`config.mk`:
```
export PLATFORM = asap7
export DESIGN_NAME = mem_preload_engine
export DESIGN_NICKNAME = d
export VERILOG_FILES = /design/src/rtl/mem_preload_pkg.sv /design/src/rtl/mem_preload_cmp.sv /design/src/rtl/mem_preload_engine.sv
export SDC_FILE = /design/constraint.sdc
export NUM_CORES = 1
export LEC_CHECK = 0
export BUFFER_PORTS_ARGS = -buffer_cell BUFx2_ASAP7_75t_R
export CORE_UTILIZATION = 30
export CORNER = BC
export DETAILED_ROUTE_END_ITERATION = 10
export PLACE_DENSITY = 0.6
export SYNTH_ARGS = -nofsm -noshare
export SYNTH_HDL_FRONTEND = slang
export SYNTH_HIERARCHICAL = 1
export SYNTH_MINIMUM_KEEP_SIZE = 0
export SYNTH_SLANG_ARGS = --single-unit
```
`constraint.sdc`:
```
# times in ps, capacitances in fF
create_clock -name clk -period 580 [get_ports clk]
set_input_delay 29 -clock clk [delete_from_list [all_inputs] [get_ports clk]]
set_output_delay 29 -clock clk [all_outputs]
set_load 2 [all_outputs]
```
`src/rtl/mem_preload_pkg.sv`:
```
// Shared types and default widths for the backdoor memory preload engine.
package mem_preload_pkg;

    localparam int unsigned REG_WIDTH      = 8;
    localparam int unsigned MEM_DEPTH      = 65536;
    localparam int unsigned MEM_ADDR_WIDTH = $clog2(MEM_DEPTH);

    typedef enum logic [1:0] {
        MODE_LOAD   = 2'd0,
        MODE_VERIFY = 2'd1,
        MODE_FILL   = 2'd2,
        MODE_RSVD   = 2'd3
    } mode_e;

    typedef enum logic [2:0] {
        S_IDLE,
        S_LOAD,
        S_FILL,
        S_VERIFY,
        S_DRAIN,
        S_FINISH
    } state_e;

endpackage

```
`src/rtl/mem_preload_cmp.sv`:
```
// VERIFY compare stage: registers expected word/address on each read and
// compares against read data one cycle later.
module mem_preload_cmp #(
    parameter int unsigned DATA_WIDTH = 8,
    parameter int unsigned ADDR_WIDTH = 16,
    parameter int unsigned LEN_WIDTH  = ADDR_WIDTH + 1
) (
    input  logic                  clk,
    input  logic                  reset,
    input  logic                  clear,
    input  logic                  flush,
    input  logic                  capture,
    input  logic [DATA_WIDTH-1:0] exp_data,
    input  logic [ADDR_WIDTH-1:0] exp_addr,
    input  logic [DATA_WIDTH-1:0] rdata,
    output logic [LEN_WIDTH-1:0]  mismatch_cnt,
    output logic [ADDR_WIDTH-1:0] first_mismatch_addr,
    output logic                  mismatch_seen
);

    logic                  pend_q;
    logic [DATA_WIDTH-1:0] exp_q;
    logic [ADDR_WIDTH-1:0] addr_q;
    logic                  miss;

    assign miss = pend_q && !flush && (rdata != exp_q);

    always_ff @(posedge clk) begin
        if (reset) begin
            pend_q              <= 1'b0;
            exp_q               <= '0;
            addr_q              <= '0;
            mismatch_cnt        <= '0;
            first_mismatch_addr <= '0;
            mismatch_seen       <= 1'b0;
        end else begin
            pend_q <= capture && !flush;
            if (capture) begin
                exp_q  <= exp_data;
                addr_q <= exp_addr;
            end
            if (clear) begin
                mismatch_cnt        <= '0;
                first_mismatch_addr <= '0;
                mismatch_seen       <= 1'b0;
            end else if (miss) begin
                if (mismatch_cnt != '1)
                    mismatch_cnt <= mismatch_cnt + LEN_WIDTH'(1);
                if (!mismatch_seen) begin
                    mismatch_seen       <= 1'b1;
                    first_mismatch_addr <= addr_q;
                end
            end
        end
    end

endmodule

```
`src/rtl/mem_preload_engine.sv`:
```
// Command-driven backdoor loader/checker: LOAD streams words into a window,
// FILL writes a constant, VERIFY compares a window against a reference stream.
module mem_preload_engine
    import mem_preload_pkg::*;
#(
    parameter int unsigned DATA_WIDTH = REG_WIDTH,
    parameter int unsigned ADDR_WIDTH = MEM_ADDR_WIDTH,
    parameter int unsigned LEN_WIDTH  = ADDR_WIDTH + 1
) (
    input  logic                  clk,
    input  logic                  reset,
    input  logic                  cpu_halted,
    input  logic                  cmd_valid,
    output logic                  cmd_ready,
    input  logic [1:0]            cmd_mode,
    input  logic [ADDR_WIDTH-1:0] cmd_base,
    input  logic [LEN_WIDTH-1:0]  cmd_len,
    input  logic [DATA_WIDTH-1:0] cmd_fill,
    input  logic                  s_valid,
    output logic                  s_ready,
    input  logic [DATA_WIDTH-1:0] s_data,
    output logic                  mem_we,
    output logic                  mem_re,
    output logic [ADDR_WIDTH-1:0] mem_addr,
    output logic [DATA_WIDTH-1:0] mem_wdata,
    input  logic [DATA_WIDTH-1:0] mem_rdata,
    output logic                  busy,
    output logic                  done,
    output logic                  err,
    output logic [LEN_WIDTH-1:0]  mismatch_cnt,
    output logic [ADDR_WIDTH-1:0] first_mismatch_addr,
    output logic                  mismatch_seen
);

    state_e                state;
    mode_e                 mode_in;
    logic [ADDR_WIDTH-1:0] base_q;
    logic [LEN_WIDTH-1:0]  len_q;
    logic [LEN_WIDTH-1:0]  idx_q;
    logic [LEN_WIDTH-1:0]  idx_next;
    logic [DATA_WIDTH-1:0] fill_q;
    logic [ADDR_WIDTH-1:0] addr_cur;
    logic                  hs;
    logic                  step;
    logic                  last;
    logic                  abort;
    logic                  legal;
    logic                  verify_clear;

    assign mode_in  = mode_e'(cmd_mode);
    assign addr_cur = base_q + idx_q[ADDR_WIDTH-1:0];
    assign idx_next = idx_q + LEN_WIDTH'(1);
    assign last     = (idx_next == len_q);

    // Strobes are gated by cpu_halted so a falling halt issues nothing that cycle.
    assign s_ready = ((state == S_LOAD) || (state == S_VERIFY)) && cpu_halted;
    assign hs      = s_valid && s_ready;
    assign step    = hs || ((state == S_FILL) && cpu_halted);
    assign abort   = !cpu_halted &&
                     ((state == S_LOAD) || (state == S_FILL) ||
                      (state == S_VERIFY) || (state == S_DRAIN));

    assign mem_we    = ((state == S_LOAD) && hs) || ((state == S_FILL) && cpu_halted);
    assign mem_re    = (state == S_VERIFY) && hs;
    assign mem_addr  = (mem_we || mem_re) ? addr_cur : '0;
    assign mem_wdata = mem_we ? ((state == S_FILL) ? fill_q : s_data) : '0;

    assign legal        = cmd_valid && cmd_ready && cpu_halted && (mode_in != MODE_RSVD);
    assign verify_clear = legal && (mode_in == MODE_VERIFY);

    always_ff @(posedge clk) begin
        if (reset) begin
            state     <= S_IDLE;
            cmd_ready <= 1'b1;
            busy      <= 1'b0;
            done      <= 1'b0;
            err       <= 1'b0;
            base_q    <= '0;
            len_q     <= '0;
            idx_q     <= '0;
            fill_q    <= '0;
        end else begin
            done <= 1'b0;
            err  <= 1'b0;
            case (state)
                S_IDLE: begin
                    if (cmd_valid && cmd_ready) begin
                        base_q <= cmd_base;
                        len_q  <= cmd_len;
                        fill_q <= cmd_fill;
                        idx_q  <= '0;
                        if (!legal) begin
                            err <= 1'b1;
                        end else begin
                            cmd_ready <= 1'b0;
                            busy      <= 1'b1;
                            if (cmd_len == '0) begin
                                state <= S_FINISH;
                                done  <= 1'b1;
                            end else begin
                                case (mode_in)
                                    MODE_LOAD:   state <= S_LOAD;
                                    MODE_FILL:   state <= S_FILL;
                                    default:     state <= S_VERIFY;
                                endcase
                            end
                        end
                    end
                end
                S_LOAD, S_FILL, S_VERIFY: begin
                    if (abort) begin
                        state     <= S_IDLE;
                        err       <= 1'b1;
                        busy      <= 1'b0;
                        cmd_ready <= 1'b1;
                    end else if (step) begin
                        idx_q <= idx_next;
                        if (last) begin
                            if (state == S_VERIFY) begin
                                state <= S_DRAIN;
                            end else begin
                                state <= S_FINISH;
                                done  <= 1'b1;
                            end
                        end
                    end
                end
                S_DRAIN: begin
                    if (abort) begin
                        state     <= S_IDLE;
                        err       <= 1'b1;
                        busy      <= 1'b0;
                        cmd_ready <= 1'b1;
                    end else begin
                        state <= S_FINISH;
                        done  <= 1'b1;
                    end
                end
                S_FINISH: begin
                    state     <= S_IDLE;
                    busy      <= 1'b0;
                    cmd_ready <= 1'b1;
                end
                default: begin
                    state     <= S_IDLE;
                    busy      <= 1'b0;
                    cmd_ready <= 1'b1;
                end
            endcase
        end
    end

    mem_preload_cmp #(
        .DATA_WIDTH (DATA_WIDTH),
        .ADDR_WIDTH (ADDR_WIDTH),
        .LEN_WIDTH  (LEN_WIDTH)
    ) u_cmp (
        .clk                 (clk),
        .reset               (reset),
        .clear               (verify_clear),
        .flush               (abort),
        .capture             (mem_re),
        .exp_data            (s_data),
        .exp_addr            (addr_cur),
        .rdata               (mem_rdata),
        .mismatch_cnt        (mismatch_cnt),
        .first_mismatch_addr (first_mismatch_addr),
        .mismatch_seen       (mismatch_seen)
    );

endmodule
```
==> implementation parameters, run 1 <==
Parameter                              Value

Clocking
  Clock tree from TritonCTS    built
  Number of clock sinks seen by CTS    124
  Number of resized instances in the post-cts repair step    0
  Maximum buffer depth of the clock tree    2
  Number of levels in the clock H-tree    4
  Clock latency at the later pin of the worst-skew pair    62 ps
  Root Buffer Master    BUFx4_ASAP7_75t_R
  TritonCTS buffer count    17
  Clock slew at reported path FFs    11 ps

Floorplanning
  IO Count    129
  Starting density of the core    30.5%
  Die span in x    21.2 µm
  Area of the die    450 µm²
  Die extent in y    21.2 µm
  Std-Cell Core Area    362 µm²
  Placement Rows    70

Drt
  First-pass DRT Iterations    4
  Total vias in the final route    8160
  Post-detailed-route count of antenna-violating nets    0
  Total wire length    2.38 mm
  Number of design-rule violations left by the first detailed-router iteration    195
  Via-to-Cell Ratio    6.84
  Post-DR wirelength/cell    2.00 µm
  Detailed-route DRC error count    0

Critical path
  Critical Path Source Type    register
  Biggest fanout along the worst timing path    10
  Worst EP required    551 ps
  Cell Chain, Critical Path    INVx1, FAx1, MAJx2, OA211x2, AO211x2, AOI221x1, NOR3x1, XNOR2x2, AND2x2, BUFx2
  Endpoint class of the critical path    output pin
  Worst reg2reg startpoint    idx_q[3]
  Arrival time worst endpoint    336 ps
  Max stage delay on crit path    60 ps
  Buffers plus inverters on the worst setup path    2
  Crit path launch    idx_q[1]
  Library cell contributing the largest single delay on the critical path    DFFHQNx1_ASAP7_75t_R
  Kind of cell with the highest combined delay on the critical path    compound AO/OA/AOI/OAI gates
  Worst setup path category    register to output pin

Logic synthesis
  Sequential fraction of the synthesis area    32.7%
  Ys flop type    DFFHQNx1_ASAP7_75t_R
  Cell variety after synth    45
  Average instance area after synthesis    0.129 µm²
  Total of flip-flops plus latches after synthesis    124
  Cell count after synthesis    861
  Cell Area, Synth    111 µm²
  Warning count from the yosys run    33
  Number of nets produced by synthesis    926
  Asr flop ratio synth    0%

GRT
  Maximum number of pins on one net before global-route repair    55
  Overall fraction of global-route tracks in use    6.41%
  Number of global-route vias before repair    7503
  Remaining global-route overflow    0
  First-pass GRT wire length    3.76 mm

Power and ir drop
  Internal Dissipation    0.895 mW
  P_sw    0.417 mW
  Peak supply drop    0.00316 V
  Logic gate share of total power    34.7%
  Static leakage power    86.2 nW
  Clock network power share    28.5%
  Power per Cell Area    9980 nW/µm²
  Flop pwr share    36.9%
  Switching part of the total power    31.8%

Timing
  Final setup violating endpoints    0
  Minimum clock period after layout    365 ps
  Final Worst Setup Slack    215 ps
  Number of slew-limit violations in the final report    0
  Relative slew margins    26.4%
  Final-report hold violation count    0
  Total negative slack for setup checks    0 ps
  Transition time of the tightest slew-check pin    235 ps
  Post-Route Skew    4.56 ps
  Achievable Freq    2.74 GHz
  Fin crit share    62.9%
  RSZ-0062 raised after global routing    false

Run status
  Result of the run    completed

Finish
  Net total in the final layout    1106
  Layout Area Growth over Synthesis    18.9%
  Most used cells in the layout excluding fill and tap cells    BUFx2_ASAP7_75t_R (225), DFFHQNx1_ASAP7_75t_R (124), NAND2x1_ASAP7_75t_R (105)
  Antenna diode count    0
  Layout cell share with drive strength beyond 1    49.2%
  Most frequent standard cell in the layout excluding fill and tap cells    BUFx2_ASAP7_75t_R

Place
  Final RePlAce weighted congestion    0.569
  Final HPWL from detailed placement    1.82 mm
  Count of port buffers added during placement    128
  Post-place setup slack    267 ps

Hold path
  Class of the tightest hold or removal check    primary input to register
  Worst Min Path Start    cmd_base[1]

Flow run
  Max-cap violation count    0
-- flip-flops by register name (all words and copies together) (netlist names) --
name and cells:
idx_q 17, len_q 17, u_cmp/mismatch_cnt 17, base_q 16, u_cmp/addr_q 16, u_cmp/first_mismatch_addr 16
fill_q 8, u_cmp/exp_q 8, state 3, busy 1, cmd_ready 1, done 1
err 1, u_cmp/mismatch_seen 1, u_cmp/pend_q 1
-- power groups by stage --
| stage | combinational, mW | clock [mW] | sequential [mW] |
|---|---|---|---|
| floorplan | 0.413 | 0 | 0.466 |
| detailed placement | 0.441 | 0 | 0.494 |
| global placement | 0.435 | 0 | 0.495 |
| finish | 0.455 | 0.374 | 0.484 |
| global route | 0.478 | 0.389 | 0.488 |
| CTS | 0.455 | 0.379 | 0.484 |
-- layout make-up --
class	instances	area, µm²
clock buffers	28	5.02
inverters	80	3.50
well taps	140	4.08
multi-input cells	594	66.0
repair buffers	224	16.6
flip-flops and latches	124	36.2
clock inverters	3	0.248
fillers	1771	231
-- routing by layer --
layer / routed length, µm / global-route usage (%) / part of all wire [%]
M2: 1010 / 15.0 / 42
M3: 1110 / 12.2 / 47
M4: 177 / 2.25 / 7.4
M5: 79 / 1.86 / 3.3
M6: 0 / 0 / 0
M7: 0 / 0 / 0
-- kinds of logic (layout without fill, tap and decap cells) --
family,after synthesis,in the layout,share of synthesized area (%)
AOI/OAI and AO/OA,227,227,24.6
xor gates and xnor gates,62,62,9.02
adders and majority gates,7,7,0.896
buffers and inverters,143,335,7.72
DFF,124,124,32.7
and+or+nand+nor,298,298,25.1
-- metrics by stage --
| stage | power (mW) | utilization [%] | hold slack [ps] | instances | instance area [µm²] |
|---|---|---|---|---|---|
| CTS | 1.32 | 36.2 | 0.0289 | 1187 | 131 |
| global placement | 0.930 | 32.9 | 41.6 | 1069 | 119 |
| global route | 1.35 | 36.3 | 0.146 | 1193 | 132 |
| finish | 1.31 | 36.3 | 2.99 | 1193 | 132 |
| detailed placement | 0.935 | 33.0 | 41.3 | 1070 | 120 |
| floorplan | 0.879 | - | 25.7 | 861 | 111 |
-- worst reg2reg max path, stage delays in order (launching register included) --
cell	delay (ps)
DFFHQNx1_ASAP7_75t_R	60
OR5x2_ASAP7_75t_R	66
OR4x1_ASAP7_75t_R	51
OR3x1_ASAP7_75t_R	26
AO221x1_ASAP7_75t_R	22
OR4x1_ASAP7_75t_R	34
OR4x1_ASAP7_75t_R	29
AOI221x1_ASAP7_75t_R	11
-- cells in the mapped netlist, drive strengths merged, types with 6 or more instances --
master  instances  area, µm²
DFFHQN        124       36.2
AND4            7      0.714
AND3           23       2.01
OAI21          15       1.75
OR4            23       2.36
NAND2         105       9.19
AOI21          20       2.33
OA21           20       2.04
BUF            63       5.04
MAJ             6      0.787
OR3            30       2.73
NOR2           29       2.54
OR2            20       1.78
AOI211          6       1.05
AND2           38       3.32
XOR2           28       4.49
NOR3            6      0.962
OA211          95       11.1
AO21           41       3.60
XNOR2          34       5.50
AO211           6       1.40
OR5            10       1.18
INV            80       3.50
-- final timing paths --
path | depth (start not counted) | to | slack (ps)
worst max-delay path | 10 | mem_addr[12] | 215
worst max register to register | 7 | done | 266
worst min-delay path | 3 | base_q[1] | 3
worst min register to register | 1 | u_cmp/mismatch_cnt[11] | 42
-- repair_timing --
item                                    4_1_cts  5_1_grt
endpoints found under the setup margin        0        0
setup buffers                                 0        0
endpoints found under the hold margin        53        6
hold buffers                                 86        6
Note: power is estimated with default switching activity, not from simulation.
==> inputs of run 2 (changes only) <==
--- a/config.mk
+++ b/config.mk
@@ -5,11 +5,12 @@
 export SDC_FILE = /design/constraint.sdc
 export NUM_CORES = 1
 export LEC_CHECK = 0
+export ABC_AREA = 1
 export BUFFER_PORTS_ARGS = -buffer_cell BUFx2_ASAP7_75t_R
 export CORE_UTILIZATION = 30
 export CORNER = BC
 export DETAILED_ROUTE_END_ITERATION = 10
-export PLACE_DENSITY = 0.6
+export PLACE_DENSITY = 0.62
 export SYNTH_ARGS = -nofsm -noshare
 export SYNTH_HDL_FRONTEND = slang
 export SYNTH_HIERARCHICAL = 1
==> constraint.sdc (replaced) <==
# times in ps, capacitances in fF
create_clock -name clk -period 335 [get_ports clk]
set_input_delay 16.75 -clock clk [delete_from_list [all_inputs] [get_ports clk]]
set_output_delay 16.75 -clock clk [all_outputs]
set_load 2 [all_outputs]
==> run 2 against run 1 <==
Critical path depth is 1 higher. First-iteration DRC count is 46% lower. Sequential share of layout area is 2.9 points lower. Non-clock buffer count is 78 higher. Setup slack worse by 200 ps. Total power is 89% higher. Register-to-register slack worse by 230 ps. Global-route usage is 0.23 points higher. Largest cell class unchanged. Clock power is 99% higher. Die area is 6.0% higher. Synthesized cell count is 14% higher.
==> implementation parameters, run 2 <==
Parameter                              Value

Finish
  Layout cell share with drive strength beyond 1    47.6% (was 49.2%)
  Most used cells in the layout excluding fill and tap cells    BUFx2_ASAP7_75t_R (288), INVx1_ASAP7_75t_R (147), DFFHQNx1_ASAP7_75t_R (121) (was BUFx2_ASAP7_75t_R (225), DFFHQNx1_ASAP7_75t_R (124), NAND2x1_ASAP7_75t_R (105))
  Number of cells in the finished layout apart from fillers    1417 (was 1193)
  Largest registers    idx_q (17), len_q (17), u_cmp/mismatch_cnt (17) (unchanged)
  Net total in the final layout    1323 (was 1106)
  Layout Area Growth over Synthesis    24.9% (was 18.9%)
  Antenna diode count    0 (unchanged)
  Most frequent standard cell in the layout excluding fill and tap cells    BUFx2_ASAP7_75t_R (unchanged)

Place
  Number of cells in the design after placement    1221 (was 1070)
  Count of port buffers added during placement    128 (unchanged)
  Final RePlAce weighted congestion    0.575 (was 0.569)
  Final HPWL from detailed placement    1.91 mm (was 1.82 mm)
  Post-place setup slack    42.2 ps (was 267 ps)

Clocking
  Root Buffer Master    BUFx4_ASAP7_75t_R (unchanged)
  Clock tree from TritonCTS    built (unchanged)
  Maximum buffer depth of the clock tree    2 (unchanged)
  Clock latency at the later pin of the worst-skew pair    64 ps (was 62 ps)
  Number of clock sinks seen by CTS    124 (unchanged)
  Clock slew at reported path FFs    11 ps (about the same)
  Number of levels in the clock H-tree    4 (unchanged)
  TritonCTS buffer count    17 (unchanged)

Hold path
  Worst Min Path Start    cmd_base[1] (unchanged)
  Class of the tightest hold or removal check    primary input to register (unchanged)
  Hold EP    base_q[1] (unchanged)
  Depth of the worst hold-timing path    5 (was 3)

Logic synthesis
  Cell variety after synth    34 (was 45)
  Cell count after synthesis    984 (was 861)
  Total of flip-flops plus latches after synthesis    124 (unchanged)
  Number of nets produced by synthesis    1049 (was 926)
  Area share of the largest cell type after synthesis    30.6% (was 32.7%)
  Ys flop type    DFFHQNx1_ASAP7_75t_R (unchanged)
  Commonest cells in the netlist    INVx1_ASAP7_75t_R (151), DFFHQNx1_ASAP7_75t_R (124), NAND2x1_ASAP7_75t_R (119), NOR2x1_ASAP7_75t_R (86), OA21x2_ASAP7_75t_R (81) (was DFFHQNx1_ASAP7_75t_R (124), NAND2x1_ASAP7_75t_R (105), OA211x2_ASAP7_75t_R (95), INVx1_ASAP7_75t_R (80), BUFx2_ASAP7_75t_R (54))
  Most common cell in the synthesized netlist    INVx1_ASAP7_75t_R (was DFFHQNx1_ASAP7_75t_R)
  Average instance area after synthesis    0.120 µm² (was 0.129 µm²)
  Synth top area cells    DFFHQNx1_ASAP7_75t_R (31%), NAND2x1_ASAP7_75t_R (8.8%), OA21x2_ASAP7_75t_R (7.0%), XOR2x2_ASAP7_75t_R (6.4%), NOR2x1_ASAP7_75t_R (6.4%) (was DFFHQNx1_ASAP7_75t_R (33%), OA211x2_ASAP7_75t_R (10%), NAND2x1_ASAP7_75t_R (8.3%), XNOR2x2_ASAP7_75t_R (4.5%), XOR2x2_ASAP7_75t_R (4.1%))
  Warning count from the yosys run    33 (unchanged)
  Sequential fraction of the synthesis area    30.6% (was 32.7%)
  Cell Area, Synth    118 µm² (was 111 µm²)
  Dominant cell type by area after synthesis    DFFHQNx1_ASAP7_75t_R (unchanged)
  Asr flop ratio synth    0% (unchanged)

Power and ir drop
  Power per Cell Area    16900 nW/µm² (was 9980 nW/µm²)
  Power after layout    2.48 mW (was 1.31 mW)
  Static leakage power    98.3 nW (was 86.2 nW)
  Peak supply drop    0.00496 V (was 0.00316 V)

GRT
  First-pass GRT wire length    4.06 mm (was 3.76 mm)
  Remaining global-route overflow    0 (unchanged)
  Overall fraction of global-route tracks in use    6.64% (was 6.41%)
  Number of global-route vias before repair    8338 (was 7503)
  Maximum number of pins on one net before global-route repair    50 (was 55)

Floorplanning
  Starting density of the core    30.3% (was 30.5%)
  Die extent in y    21.8 µm (was 21.2 µm)
  Std-Cell Core Area    390 µm² (was 362 µm²)
  IO Count    129 (unchanged)
  Placement Rows    73 (was 70)
  Die span in x    21.8 µm (was 21.2 µm)
  Area of the die    477 µm² (was 450 µm²)

Critical path
  Worst EP required    318 ps (was 551 ps)
  Biggest fanout along the worst timing path    3 (was 10)
  Worst setup path category    register to output pin (unchanged)
  Endpoint class of the critical path    output pin (unchanged)
  Critical Path Source Type    register (unchanged)
  Worst reg2reg startpoint    idx_q[0] (was idx_q[3])
  Arrival time worst endpoint    302 ps (was 336 ps)
  FF-to-FF End    state[1] (was done)
  Cell depth of the worst flop-to-flop path    14 (was 7)
  Internal reg-to-reg setup slack    41 ps (was 266 ps)

Drt
  Post-DR wirelength/cell    1.80 µm (was 2.00 µm)
  Post-detailed-route count of antenna-violating nets    0 (unchanged)
  Detailed-route DRC error count    0 (unchanged)
  Via-to-Cell Ratio    6.18 (was 6.84)
  Highest routed metal layer    M5
  M4 Routed Length    168 µm (was 177 µm)
  First-pass DRT Iterations    4 (unchanged)
  Number of design-rule violations left by the first detailed-router iteration    105 (was 195)
  Total wire length    2.55 mm (was 2.38 mm)
  Total vias in the final route    8758 (was 8160)
  Routed length on M3    1.22 mm (was 1.11 mm)
  Detailed-routing wirelength on M2    1.08 mm (was 1.01 mm)

Timing
  Minimum clock period after layout    318 ps
  Achievable Freq    3.14 GHz
  Post-Route Skew    4.76 ps (was 4.56 ps)
  Final-report hold violation count    0 (unchanged)
  Final setup violating endpoints    0 (unchanged)
  Total negative slack for setup checks    0 ps (unchanged)
  Transition time of the tightest slew-check pin    124 ps (was 235 ps)
  Number of slew-limit violations in the final report    0 (unchanged)
  Final hold slack    3.71 ps (was 2.99 ps)
  Relative slew margins    61.3% (was 26.4%)
  Fin crit share    95.1%
  Final Worst Setup Slack    16.5 ps (was 215 ps)
  RSZ-0062 raised after global routing    false (unchanged)

Run status
  Result of the run    completed (unchanged)

Flow run
  Max-cap violation count    0 (unchanged)
run 2: changes by cell type after synthesis, sizes merged, moves of 16 or more:
cell	previous run	this run
OR3	30	1
NOR2	29	99
OA21	20	81
OAI21	15	47
XOR2	28	48
OA211	95	32
AND2	38	60
BUF	63	47
AOI21	20	53
INV	80	151
OR4	23	4
NAND2	105	126
run 2: repair_timing:
item                                    4_1_cts  5_1_grt
cloned                                        0        0
endpoints found under the setup margin        4       13
hold endpoints to repair                     60        0
setup buffers                                 1        3
hold buffers                                160        0
resized for setup                             2        5
pin swaps                                     1        3
run 2: area by class of cell:
class	count	area [µm²]
clock buffers	28	5.88
clock inverters	4	0.335
fillers	1897	242
inverters	151	6.66
multi-input cells	662	71.6
flip-flops and latches	124	36.2
well taps	146	4.26
repair buffers	302	22.4
run 2: cell families (layout without fill, tap and decap cells):
group | Yosys count | in the layout | share of synthesized area, %
AOI/OAI and AO/OA | 260 | 260 | 24.2
and+or+nand+nor | 328 | 328 | 26.3
DFF | 124 | 124 | 30.6
adders and majority gates | 5 | 5 | 0.618
buffers and inverters | 198 | 485 | 8.72
xor gates and xnor gates | 69 | 69 | 9.51
run 2: worst max-delay path, cell delays in order, from the launching register on:
cell and delay, ps:
DFFHQNx1_ASAP7_75t_R 46, NOR2x1_ASAP7_75t_R 18, FAx1_ASAP7_75t_R 24, NOR2x1_ASAP7_75t_R 13, OA21x2_ASAP7_75t_R 20, AOI21x1_ASAP7_75t_R 12, OR3x1_ASAP7_75t_R 17, AOI21x1_ASAP7_75t_R 13
AO21x1_ASAP7_75t_R 20, XOR2x2_ASAP7_75t_R 26, NOR2x1_ASAP7_75t_R 7, BUFx2_ASAP7_75t_R 19
run 2: through the flow:
step | util [%] | cell area (µm²)
5_1_grt | 37.8 | 147
6_report | 37.8 | 147
3_5_place_dp | 33.1 | 129
4_1_cts | 37.7 | 147
3_3_place_gp | 33.1 | 129
2_1_floorplan | - | 118
run 2: worst max path at each step:
stage               startpoint           end  slack (ps)  cells after the start
global route         base_q[0]  mem_addr[14]         0.2                     11
CTS                   state[2]  mem_addr[11]        0.03                      7
finish               base_q[0]  mem_addr[14]          17                     11
detailed placement    idx_q[0]      state[2]          42                     11
global placement      idx_q[0]      state[2]          47                     11
floorplan             idx_q[0]      state[2]          74                     12
run 2: where the power goes:
part	internal (mW)	total, mW	switching, mW
sequential	0.710	0.785	0.0749
combinational	0.474	0.956	0.482
clock	0.497	0.743	0.246
run 2: layer usage:
metal / vias to the layer above / track usage [%]
M2: 4650 / 14.9
M3: 355 / 13.2
M6: 0 / 0
M4: 93 / 2.45
M1: 3660 / -
M5: 0 / 1.83
M7: - / 0
==> inputs of run 3 (changes only) <==
--- a/config.mk
+++ b/config.mk
@@ -10,7 +10,7 @@
 export CORE_UTILIZATION = 30
 export CORNER = BC
 export DETAILED_ROUTE_END_ITERATION = 10
-export PLACE_DENSITY = 0.62
+export PLACE_DENSITY = 0.6
 export SYNTH_ARGS = -nofsm -noshare
 export SYNTH_HDL_FRONTEND = slang
 export SYNTH_HIERARCHICAL = 1
==> constraint.sdc (replaced) <==
# times in ps, capacitances in fF
create_clock -name clk -period 340 [get_ports clk]
set_input_delay 17 -clock clk [delete_from_list [all_inputs] [get_ports clk]]
set_output_delay 17 -clock clk [all_outputs]
set_load 2 [all_outputs]
==> run 3 against run 2 <==
Cell count down 0.14%. Critical path depth is 1 higher. Setup slack better by 2.5 ps. Critical path type unchanged. Critical endpoint unchanged. Largest cell class unchanged. Highest routed layer unchanged.
==> implementation parameters, run 3 (synthesized netlist as in run 2, its figures left out) <==
Parameter                              Value

GRT
  Overall fraction of global-route tracks in use    6.64% (about the same)
  Number of global-route vias before repair    8471 (was 8338)
  First-pass GRT wire length    4.07 mm (was 4.06 mm)
  Remaining global-route overflow    0 (unchanged)
  Maximum number of pins on one net before global-route repair    55 (was 50)

Place
  Area after DPL    129 µm² (about the same)
  Number of cells in the design after placement    1223 (was 1221)
  Final HPWL from detailed placement    1.94 mm (was 1.91 mm)
  Count of port buffers added during placement    128 (unchanged)
  Final RePlAce weighted congestion    0.550 (was 0.575)
  Post-place setup slack    47.3 ps (was 42.2 ps)

Drt
  Post-DR wirelength/cell    1.81 µm (was 1.80 µm)
  Number of design-rule violations left by the first detailed-router iteration    109 (was 105)
  Detailed-routing wirelength on M2    1.08 mm (about the same)
  Detailed-route DRC error count    0 (unchanged)
  M4 Routed Length    151 µm (was 168 µm)
  Total wire length    2.56 mm (was 2.55 mm)
  Post-detailed-route count of antenna-violating nets    0 (unchanged)
  Routed length on M3    1.23 mm (was 1.22 mm)
  First-pass DRT Iterations    3 (was 4)
  Via-to-Cell Ratio    6.07 (was 6.18)
  Total vias in the final route    8585 (was 8758)

Timing
  Achievable Freq    3.12 GHz
  Transition time of the tightest slew-check pin    124 ps (about the same)
  RSZ-0062 raised after global routing    false (unchanged)
  Minimum clock period after layout    321 ps
  Number of slew-limit violations in the final report    0 (unchanged)
  Fin crit share    94.4%
  Post-Route Skew    4.36 ps (was 4.76 ps)
  Relative slew margins    61.3% (about the same)
  Final Worst Setup Slack    19.0 ps (was 16.5 ps)
  Total negative slack for setup checks    0 ps (unchanged)
  Final-report hold violation count    0 (unchanged)
  Final setup violating endpoints    0 (unchanged)

Critical path
  Cell Chain, Critical Path    INVx2, NAND2x1, NAND2x1, NOR2x1, OA21x2, AOI21x1, OR3x1, AOI21x1, AO21x1, XOR2x2, NOR2x1, BUFx2 (was NOR2x1, FAx1, NOR2x1, OA21x2, AOI21x1, OR3x1, AOI21x1, AO21x1, XOR2x2, NOR2x1, BUFx2)
  Library cell contributing the largest single delay on the critical path    DFFHQNx1_ASAP7_75t_R (unchanged)
  Worst EP required    323 ps (was 318 ps)
  Arrival time worst endpoint    304 ps (was 302 ps)
  Worst setup path category    register to output pin (unchanged)
  Critical Path Source Type    register (unchanged)
  Biggest fanout along the worst timing path    4 (was 3)
  Kind of cell with the highest combined delay on the critical path    simple AND/OR/NAND/NOR gates (was compound AO/OA/AOI/OAI gates)
  Internal reg-to-reg setup slack    43 ps (was 41 ps)
  Buffers plus inverters on the worst setup path    2 (was 1)
  Max stage delay on crit path    47 ps (was 46 ps)
  Endpoint class of the critical path    output pin (unchanged)

Power and ir drop
  Power per Cell Area    17300 nW/µm² (was 16900 nW/µm²)
  Static leakage power    99.2 nW (was 98.3 nW)
  Peak supply drop    0.00545 V (was 0.00496 V)

Finish
  Net total in the final layout    1321 (was 1323)
  Most used cells in the layout excluding fill and tap cells    BUFx2_ASAP7_75t_R (284), INVx1_ASAP7_75t_R (149), DFFHQNx1_ASAP7_75t_R (123) (was BUFx2_ASAP7_75t_R (288), INVx1_ASAP7_75t_R (147), DFFHQNx1_ASAP7_75t_R (121))
  Antenna diode count    0 (unchanged)
  Largest registers    idx_q (17), len_q (17), u_cmp/mismatch_cnt (17) (unchanged)
  Cell area after layout    148 µm² (was 147 µm²)
  Layout Area Growth over Synthesis    25.5% (was 24.9%)
  Most frequent standard cell in the layout excluding fill and tap cells    BUFx2_ASAP7_75t_R (unchanged)
  Layout cell share with drive strength beyond 1    47.1% (was 47.6%)
  Number of cells in the finished layout apart from fillers    1415 (was 1417)

Run status
  Result of the run    completed (unchanged)

Clocking
  Clock latency at the later pin of the worst-skew pair    64 ps (about the same)
  Clock tree from TritonCTS    built (unchanged)
  TritonCTS buffer count    17 (unchanged)
  Number of levels in the clock H-tree    4 (unchanged)
  Clock slew at reported path FFs    12 ps (was 11 ps)
  Number of clock sinks seen by CTS    124 (unchanged)
  Maximum buffer depth of the clock tree    2 (unchanged)
  Root Buffer Master    BUFx4_ASAP7_75t_R (unchanged)

Floorplanning
  Placement Rows    73 (unchanged)
  Std-Cell Core Area    390 µm² (unchanged)
  Die extent in y    21.8 µm (unchanged)
  IO Count    129 (unchanged)
  Area of the die    477 µm² (unchanged)
  Die span in x    21.8 µm (unchanged)
  Starting density of the core    30.3% (unchanged)

Hold path
  Class of the tightest hold or removal check    primary input to register (unchanged)

Flow run
  Max-cap violation count    0 (unchanged)
run 3: changes by cell type in the layout (fill, tap and decap cells not counted), sizes merged:
cell	before	now
INV	155	156
BUF	330	327
run 3: area by class of cell:
class	instances	area, µm²
sequential	124	36.2
clock buffer	27	6.81
inverter	151	6.63
timing repair buffer	300	22.2
fill	1924	241
tap	146	4.26
clock inverter	5	0.467
multi-input combinational	662	71.6
run 3: tightest hold or removal path, cell delays in order:
cell,delay [ps]
BUFx2_ASAP7_75t_R,10
BUFx2_ASAP7_75t_R,12
BUFx2_ASAP7_75t_R,12
OA21x2_ASAP7_75t_R,15
BUFx2_ASAP7_75t_R,12
run 3: repair_timing:
item / 4_1_cts / 5_1_grt
hold endpoints to repair: 60 / 1
hold buffers: 155 / 1
setup buffers: 0 / 4
resized for setup: 1 / 1
endpoints found under the setup margin: 2 / 2
pin swaps: 0 / 2
run 3: report_power, final:
part | internal (mW) | switching, mW
clock | 0.588 | 0.259
sequential | 0.699 | 0.0756
combinational | 0.468 | 0.472
run 3: worst paths after layout:
check,startpoint,cells past startpoint,end
setup / recovery,idx_q[2],12,mem_addr[14]
hold reg to reg,u_cmp/first_mismatch_addr[10],3,u_cmp/first_mismatch_addr[10]
hold / removal,cmd_base[2],5,base_q[2]
setup reg to reg,idx_q[0],14,state[0]
run 3: metal layers:
layer | global-route usage (%) | up-vias | part of all wire, %
M1 | - | 3656 | -
M2 | 14.9 | 4519 | 42
M3 | 13.3 | 329 | 48
M4 | 2.07 | 81 | 5.9
M5 | 1.96 | 0 | 3.4
M6 | 0 | 0 | 0
M7 | 0 | - | 0
run 3: through the flow:
step	hold WS (ps)	utilization, %	power (mW)
2_1_floorplan	11.7	-	1.52
3_3_place_gp	32.3	33.1	1.63
3_5_place_dp	32.3	33.1	1.63
4_1_cts	0.131	37.9	2.57
5_1_grt	0.115	38.0	2.64
6_report	3.03	38.0	2.56
